[src/rtl/h80cpu_bus_arbiter.sv]
// -----------------------------------------------------------------------------
// h80cpu_bus_arbiter
//
// Lets two masters share one toggle-handshake memory slave (h80cpu_mem).
// Master 0 is the CPU fetch/data port. Master 1 is a secondary requester
// (DMA / debug loader). On every port a request is pending while run != done,
// and the responder completes it by toggling done.
//
// The arbiter accepts one request at a time. It registers that master's
// address, command and write data, then forwards the request to the slave.
// When the slave completes, the arbiter returns the slave's read data and the
// completion toggle to the master that was granted.
//
// Optional feature (macro H80CPU_ARB_ROUND_ROBIN_EN):
//   undefined : fixed priority; master 0 wins whenever it is pending, so
//               master 1 can starve under continuous master 0 traffic
//   defined   : round robin; on a tie the master that was not granted last
//               wins (last_grant resets to 1, so master 0 wins the first tie)
//
// Ports:
//   clk, reset                  bus clock, asynchronous active-high reset
//   m0_addr/cmd/run/wr_data     master 0 request (sampled only at grant)
//   m0_rd_data, m0_done         master 0 registered read data / done toggle
//   m1_*                        same as m0_*, for master 1
//   s_addr/cmd/run/wr_data      registered request to the slave
//   s_rd_data, s_done           slave read data / completion toggle
//   grant                       owning master index, valid while busy
//   busy                        a slave transaction is outstanding
//
// state | meaning
// IDLE  | no slave transaction outstanding; the next winner is picked here
// WAIT  | request forwarded; waiting until s_done catches up with s_run
// -----------------------------------------------------------------------------
module h80cpu_bus_arbiter #(
    parameter int ADDR_W = 16,
    parameter int DATA_W = 16,
    parameter int CMD_W  = 3
) (
    input  logic              clk,
    input  logic              reset,
    input  logic [ADDR_W-1:0] m0_addr,
    input  logic [CMD_W-1:0]  m0_cmd,
    input  logic              m0_run,
    input  logic [DATA_W-1:0] m0_wr_data,
    output logic [DATA_W-1:0] m0_rd_data,
    output logic              m0_done,
    input  logic [ADDR_W-1:0] m1_addr,
    input  logic [CMD_W-1:0]  m1_cmd,
    input  logic              m1_run,
    input  logic [DATA_W-1:0] m1_wr_data,
    output logic [DATA_W-1:0] m1_rd_data,
    output logic              m1_done,
    output logic [ADDR_W-1:0] s_addr,
    output logic [CMD_W-1:0]  s_cmd,
    output logic              s_run,
    output logic [DATA_W-1:0] s_wr_data,
    input  logic [DATA_W-1:0] s_rd_data,
    input  logic              s_done,
    output logic              grant,
    output logic              busy
);

    typedef enum logic {
        IDLE = 1'b0,
        WAIT = 1'b1
    } state_t;

    state_t state, state_nxt;

    logic              pend0, pend1, win;
    logic [ADDR_W-1:0] s_addr_nxt;
    logic [CMD_W-1:0]  s_cmd_nxt;
    logic [DATA_W-1:0] s_wr_data_nxt;
    logic              s_run_nxt, grant_nxt, busy_nxt;
    logic [DATA_W-1:0] m0_rd_data_nxt, m1_rd_data_nxt;
    logic              m0_done_nxt, m1_done_nxt;

    // Pending is computed from the registered done toggles.
    assign pend0 = m0_run ^ m0_done;
    assign pend1 = m1_run ^ m1_done;

`ifdef H80CPU_ARB_ROUND_ROBIN_EN
    logic last_grant, last_grant_nxt;

    // On a tie the master not granted last wins; a sole requester always wins.
    assign win = (pend0 && pend1) ? ~last_grant : pend1;
`else
    assign win = ~pend0;
`endif

    always_comb begin
        state_nxt      = state;
        s_addr_nxt     = s_addr;
        s_cmd_nxt      = s_cmd;
        s_wr_data_nxt  = s_wr_data;
        s_run_nxt      = s_run;
        grant_nxt      = grant;
        busy_nxt       = busy;
        m0_rd_data_nxt = m0_rd_data;
        m1_rd_data_nxt = m1_rd_data;
        m0_done_nxt    = m0_done;
        m1_done_nxt    = m1_done;
`ifdef H80CPU_ARB_ROUND_ROBIN_EN
        last_grant_nxt = last_grant;
`endif
        case (state)
            IDLE: begin
                if (pend0 || pend1) begin
                    s_addr_nxt    = win ? m1_addr    : m0_addr;
                    s_cmd_nxt     = win ? m1_cmd     : m0_cmd;
                    s_wr_data_nxt = win ? m1_wr_data : m0_wr_data;
                    s_run_nxt     = ~s_run;
                    grant_nxt     = win;
                    busy_nxt      = 1'b1;
                    state_nxt     = WAIT;
`ifdef H80CPU_ARB_ROUND_ROBIN_EN
                    last_grant_nxt = win;
`endif
                end
            end
            WAIT: begin
                if (s_run == s_done) begin
                    if (grant) begin
                        m1_rd_data_nxt = s_rd_data;
                        m1_done_nxt    = ~m1_done;
                    end else begin
                        m0_rd_data_nxt = s_rd_data;
                        m0_done_nxt    = ~m0_done;
                    end
                    busy_nxt  = 1'b0;
                    state_nxt = IDLE;
                end
            end
            default: state_nxt = IDLE;
        endcase
    end

    always_ff @(posedge clk or posedge reset) begin
        if (reset) begin
            state      <= IDLE;
            s_addr     <= '0;
            s_cmd      <= '0;
            s_wr_data  <= '0;
            s_run      <= 1'b0;
            grant      <= 1'b0;
            busy       <= 1'b0;
            m0_rd_data <= '0;
            m1_rd_data <= '0;
            m0_done    <= 1'b0;
            m1_done    <= 1'b0;
`ifdef H80CPU_ARB_ROUND_ROBIN_EN
            last_grant <= 1'b1;
`endif
        end else begin
            state      <= state_nxt;
            s_addr     <= s_addr_nxt;
            s_cmd      <= s_cmd_nxt;
            s_wr_data  <= s_wr_data_nxt;
            s_run      <= s_run_nxt;
            grant      <= grant_nxt;
            busy       <= busy_nxt;
            m0_rd_data <= m0_rd_data_nxt;
            m1_rd_data <= m1_rd_data_nxt;
            m0_done    <= m0_done_nxt;
            m1_done    <= m1_done_nxt;
`ifdef H80CPU_ARB_ROUND_ROBIN_EN
            last_grant <= last_grant_nxt;
`endif
        end
    end

    // A granted master must not re-toggle run before its done comes back.
    a_master_retoggle: assert property (@(posedge clk) disable iff (reset)
        (state == WAIT) |-> (grant ? pend1 : pend0));

    // The slave must not toggle done when nothing is outstanding.
    a_slave_spurious_done: assert property (@(posedge clk) disable iff (reset)
        (state == IDLE) |-> (s_run == s_done));

endmodule

[config.mk]
export PLATFORM = ihp-sg13g2
export DESIGN_NAME = h80cpu_bus_arbiter
export DESIGN_NICKNAME = d
export VERILOG_FILES = /design/src/rtl/h80cpu_bus_arbiter.sv
export SDC_FILE = /design/constraint.sdc
export NUM_CORES = 1
export LEC_CHECK = 0
export ABC_AREA = 1
export BUFFER_PORTS_ARGS = -buffer_cell sg13g2_buf_2
export CAP_MARGIN = 10
export CORE_ASPECT_RATIO = 1.25
export CORE_MARGIN = 20
export CORE_UTILIZATION = 45
export DETAILED_ROUTE_END_ITERATION = 10
export PLACE_DENSITY_LB_ADDON = 0.08
export SLEW_MARGIN = 25
export SYNTH_ARGS = -nofsm -noshare
export SYNTH_HDL_FRONTEND = slang
export SYNTH_SLANG_ARGS = --single-unit
[constraint.sdc]
create_clock -name clk -period 1.5 [get_ports clk]
set_clock_uncertainty 0.05 [all_clocks]
set_input_delay 0.075 -clock clk [delete_from_list [all_inputs] [get_ports clk]]
set_output_delay 0.075 -clock clk [all_outputs]
set_load 0.01 [all_outputs]
==> results of run 1 <==
[logic make-up after synthesis]
group	after synthesis	share of synthesized area, %
and+or+nand+nor	321	38.8
DFF	73	53.7
buffers and inverters	38	5.89
xor gates and xnor gates	6	1.31
AOI/OAI and AO/OA	2	0.273
[state kept, by name (all words and copies together), names as in the netlist, 3 cells and up]
register / cells
s_cmd: 3
s_addr: 16
m0_rd_data: 16
s_wr_data: 16
m1_rd_data: 16
[per-layer routing]
layer | up-vias | wire length (um)
Metal1 | 2040 | -
Metal2 | 1810 | 10500
Metal3 | 125 | 7450
Metal4 | 2 | 862
Metal5 | - | 1
[power by group]
group / switching (mW) / internal [mW]
logic: 1.89 / 1.43
clock network: 0.532 / 0.816
registers: 0.326 / 3.97
total: 2.74 / 6.22
[tightest hold or removal path, cell delays in order]
cell and delay [ns]:
buf_2 0.07, xnor2_1 0.08, nand2_1 0.06, nand3_1 0.04, nand2_1 0.04
[what timing repair did]
item / in CTS / in global routing
hold buffers: 87 / 0
resized for setup: 0 / 0
hold endpoints to repair: 68 / 0
setup buffers: 0 / 0
[final timing paths]
check | start | endpoint | slack, ns
worst max-delay path | m0_done | s_wr_data[6] | 0.13
worst min-delay path | m1_run | s_run | 0.03
worst max register to register | m0_done | s_wr_data[6] | 0.13
worst min register to register | m0_rd_data[2] | m0_rd_data[2] | 0.24
max in group asynchronous | reset | s_wr_data[15] | 0.99
min in group asynchronous | reset | s_cmd[2] | 0.06
[Yosys cell counts, drive strengths merged]
master  number  share of area, %
nand2      247                29
nand3       74                10
dfrbpq      73                54
buf         29               5.1
inv          9              0.79
xnor2        5               1.1
a21oi        1              0.14
o21ai        1              0.14
xor2         1              0.22
[layout by cell type, fill, tap and decap left out, types with 3 or more instances in the layout]
cell type	netlist	final
inv_1	7	13
nand2_2	32	32
dfrbpq_1	73	73
nand2_1	215	215
buf_1	13	55
nand3_1	74	74
dlygate4sd3_1	0	87
buf_8	5	16
xnor2_1	5	5
buf_2	6	165
inv_2	2	3
[layout make-up]
type                       count  area [um^2]
fill                         683         4290
multi-input combinational    329         2690
sequential                    73         3580
clock buffer                  17          392
clock inverter                 7         38.1
timing repair buffer         307         3320
inverter                       9         54.4
[stage by stage]
stage	setup slack (ns)	hold slack, ns
global route	0.0247	0.0275
finish	0.127	0.0313
global placement	0.278	0.194
floorplan	0.468	0.122
CTS	0.120	0.0168
detailed placement	0.201	0.197
==> metrics.md, run 1 <==
| Metric | Value |
|---|---|
| Worst-path cell chain | `xnor2_1 > buf_2 > nand2_1 > nand2_1 > dlygate4sd3_1 > nand2_2 > nand2_1` |
| Failing checks | `max-fanout violations` |
| Area of the core | `0.0144 mm^2` |
| Sink Count | `73` |
| GRT Metal2 Usage | `between 20% and 30%` |
| Worst path slowest cell | `dlygate4sd3_1` |
| Metal4 GRT Util | `less than 1%` |
| Setup violators final | `0` |
| Routed wire length per instance | `25.3 um` |
| CTS root buf | `buf_4` |
| Design Area, Final | `0.0101 mm^2` |
| Share of cells above drive strength 1 | `approximately 30%` |
| Max-fanout violation count | `1` |
| Clock-pin slew on the worst setup and hold paths | `0.03 ns` |
| Initial Utilization | `between 40% and 50%` |
| Leakage power | `approximately 350 nW` |
| Mapped Area | `roughly 0.0067 mm^2` |
| Site row count | `35` |
| Setup TNS | `0 ns` |
| Yosys warns | `1` |
| Max Root-Sink Buffers | `2` |
| Placed Instance Area | `~0.0082 mm^2` |
| Final hold vios | `0` |
| CP max stage delay | `roughly 0.38 ns` |
| Fin crit period | `1.37 ns` |
| Setup crit end kind | `flip-flop` |
| GRT Total Usage | `9.83%` |
| Die width | `149 um` |
| Grt ovf | `0` |
| CTS buffer count | `17` |
| I/O Buffers | `around 160` |
| WP data arrival | `~1.5 ns` |
| Layout Nets | `roughly 830` |
| Worst EP required | `between 1.5 and 2 ns` |
| Initial antenna violation count | `0` |
| Rel. slew slack | `between 90% and 100%` |
| Top cell by count, worst path | `nand2_1` |
| Diode count | `0` |
| Dpl hpwl | `13.6 mm` |
| GRT Max-Usage Layer | `Metal2` |
| Drt total wl | `around 19 mm` |
| Post-route insts no fill | `around 740` |
| Total power draw | `between 8 and 9 mW` |
| Crit path max fanout | `8` |
| Vias per cell | `approximately 5.4` |
| First-pass iteration count of the detailed router | `4` |
| Syn_area_per_cell | `approximately 15 um^2` |
| Largest net degree at the start of global routing | `17` |
| DRC viols | `0` |
| Metal3 Usage GRT | `13.5%` |
| Pwr dens | `between 800 and 900 mW/mm^2` |
| Final Core Density | `a little over two thirds` |
| Die area | `around 0.026 mm^2` |
| FMAX | `728 MHz` |
| Status | `finished, violations left` |
| RePlAce Congestion | `0.537` |
| Sequential fraction of the synthesis area | `between 50 and 60%` |
| Final Slew Violations | `0` |
| Kind of cell adding the most delay to the critical path | `buffers and inverters` |
| Vias in the first global route | `roughly 4000` |
| H-tree depth | `4` |
| I/O Pins | `~160` |
| First-pass GRT wire length | `between 20 and 30 mm` |
| # Taps | `0` |
| Worst-Skew Late Latency | `between 0.3 and 0.4 ns` |
| Inst Count DP | `631` |
| CTS tree | `done` |
| Routed Antenna Nets | `0` |
| VDD IR max | `approximately 17000 uV` |
| Crit share post-route | `91.5%` |
| Hold Path Class | `in2reg` |
| Worst Tran Pin Value | `around 0.24 ns` |
| Via count | `a little under 4000` |
| Distinct cells, synth | `14` |
| Startpoint Class | `flip-flop` |
| WP depth | `7` |
| RSZ-0062 raised after global routing | `no` |
| Hold depth | `5` |
| CP Buf/Inv Count | `2` |
| Worst Reg-to-Reg Cells | `7` |
| Max-cap violation count | `0` |
| Synth Net Count | `about 530` |
| Area Overhead vs Synth | `51.2%` |
| Synthesis-stage register bit count | `73` |
| Die height | `around 180 um` |
| DRT iter0 DRCs | `192` |
| Mapped Cells | `440` |
| Crit Path Class | `reg2reg` |
Note: power is estimated with default switching activity, not from simulation.
==> inputs of run 2 (changes only) <==
CORE_UTILIZATION = 46   (was 45)
CTS_BUF_LIST = sg13g2_buf_2   (was unset)
GPL_TIMING_DRIVEN = 0   (was unset)
==> run 2 against run 1 <==
  * The run still ends with max-fanout violations unresolved
  * Critical path depth up 4
  * First-iteration DRC count is 29% higher
  * Clock power fell by 50%
  * Cell area rose by 0.56%
  * Setup slack worse by 0.028 ns
  * Sequential power fell by 0.9%
  * Hold slack worse by 0.0098 ns
  * Fmax shrank 2.0%
  * Combinational power increased by 14%
  * Largest cell class is now non-clock buffers
==> metrics.md, run 2 (synthesis results as in run 1) <==
| Metric | Value |
|---|---|
| Status | `finished, violations left` |
| Failing checks | `max-fanout violations` |
| Fin crit period | `approximately 1.4 ns` |
| NetSw | `2.75 mW` |
| VDD IR max | `about 10000 uV` |
| Clock-pin slew on the worst setup and hold paths | `~0.060 ns` |
| Pwr dens | `roughly 860 mW/mm^2` |
| Die height | `roughly 170 um` |
| Area Overhead vs Synth | `52.1%` |
| GRT Total Usage | `10.1%` |
| Final Core Density | `73.6%` |
| Final hold vios | `0` |
| Die area | `about 0.026 mm^2` |
| Gate power share | `between 40% and 50%` |
| Crit path max fanout | `8` |
| Setup crit end kind | `flip-flop` |
| DRT iter0 DRCs | `between 200 and 250` |
| Metal4 wire length | `roughly 1.2 mm` |
| Leakage power | `roughly 320 nW` |
| Initial Utilization | `48.4%` |
| Post-route insts no fill | `about 760` |
| Metal2 WL | `about 11 mm` |
| Worst EP required | `1.66 ns` |
| Hold Path Class | `in2reg` |
| Site row count | `34` |
| Sink Count | `73` |
| Seq pwr share | `48.8%` |
| # Taps | `0` |
| Die width | `148 um` |
| Crit Path Class | `reg2reg` |
| DRC viols | `0` |
| Internal power | `between 5 and 6 mW` |
| Largest net degree at the start of global routing | `17` |
| CTS buffer count | `17` |
| Inst Count DP | `about 640` |
| CTS root buf | `buf_2` |
| Drt total wl | `between 15 and 20 mm` |
| Worst-Skew Late Latency | `between 0.3 and 0.4 ns` |
| Startpoint Class | `flip-flop` |
| Vias in the first global route | `approximately 4000` |
| Final Slew Violations | `0` |
| Most frequent cells in the layout | `nand2_1 (215), buf_2 (194), dlygate4sd3_1 (87)` |
| Via count | `just over 4000` |
| CTS tree | `done` |
| Diode count | `0` |
| H-tree depth | `4` |
| Layout Nets | `roughly 850` |
| Total power draw | `about 8.7 mW` |
| Power share of the clock group | `approximately 7.8%` |
| Area of the core | `around 0.014 mm^2` |
| Initial antenna violation count | `0` |
| Routed wire length per instance | `about 25 um` |
| Max Root-Sink Buffers | `2` |
| Commonest non-fill, non-tap cell in the layout | `nand2_1` |
| Worst Tran Pin Value | `0.246 ns` |
| FMAX | `roughly 710 MHz` |
| Rel. slew slack | `90.2%` |
| Crit share post-route | `about 93%` |
| DR WL Metal3 | `about 7.6 mm` |
| Routed Antenna Nets | `0` |
| I/O Pins | `163` |
| I/O Buffers | `~160` |
| Fillers | `~600` |
| Dpl hpwl | `13.8 mm` |
| RePlAce Congestion | `approximately 0.55` |
| First-pass GRT wire length | `about 29 mm` |
| Max-cap violation count | `0` |
| Share of cells above drive strength 1 | `32.1%` |
| Worst Hold Margin | `between 0.02 and 0.025 ns` |
| Sw Share | `between 30% and 40%` |
| Max-fanout violation count | `1` |
| Grt ovf | `0` |
| First-pass iteration count of the detailed router | `4` |
| Vias per cell | `about 5.3` |
| WP data arrival | `between 1.5 and 2 ns` |
| Setup violators final | `0` |
| RSZ-0062 raised after global routing | `no` |
[run 2: layout make-up]
cell class | count | area [um^2] | area share, %
multi-input combinational | 329 | 2690 | 26.5
buffer | 29 | 339 | 3.35
inverter | 9 | 54.4 | 0.538
sequential | 73 | 3580 | 35.4
clock inverter | 7 | 38.1 | 0.377
clock buffer | 17 | 154 | 1.52
timing repair buffer | 295 | 3270 | 32.3
[run 2: routing by layer]
metal,GRT usage [%],up-vias,share of wire (%)
Metal4,0.868,2,6.0
Metal1,-,2071,-
Metal2,27.3,1812,55
Metal5,0,-,0.021
Metal3,13.9,152,39
[run 2: through the flow]
| step | setup WS (ns) | instance area, um^2 | TNS (ns) |
|---|---|---|---|
| final | 0.0988 | 10100 | 0 |
| after global routing | 0.0128 | 10100 | 0 |
| after CTS | 0.0183 | 10100 | 0 |
| after detailed placement | -0.231 | 8420 | -5.36 |
| after global placement | 0.176 | 8120 | 0 |
| after floorplan | 0.468 | 6660 | 0 |
[run 2: critical path, stage by stage (launching register included)]
cell	delay, ns
dfrbpq_2	0.21
nand2_1	0.04
buf_4	0.09
buf_2	0.12
nand3_1	0.12
buf_8	0.11
buf_2	0.11
nand2_2	0.10
buf_8	0.11
buf_4	0.13
nand2_2	0.06
nand2_1	0.04
[run 2: repair_timing]
action	CTS	global route
pin swaps	1	2
setup buffers	2	4
gates resized for setup	9	9
hold buffers	87	0
hold endpoints to repair	68	0
setup endpoints to repair	35	41
[run 2: path summary, 6_finish.rpt]
check                          startpoint              to  slack [ns]  cells after the start
min reg2reg                m0_rd_data[11]  m0_rd_data[11]        0.25                      2
max                               m0_done    s_wr_data[5]         0.1                     11
min in group asynchronous           reset    s_wr_data[7]        0.08                      3
min                                m1_run           s_run        0.02                      5
max reg2reg                       m0_done    s_wr_data[5]         0.1                     11
max in group asynchronous           reset       s_addr[6]        0.71                      5
[run 2: power by group through the flow]
stage               clock (mW)  sequential [mW]  combinational, mW
finish                   0.681             4.26               3.78
global route             0.774             4.32               4.18
CTS                      0.697             4.26               3.71
detailed placement           0             4.30               3.41
global placement             0             4.28               3.20
floorplan                    0             4.44               1.79
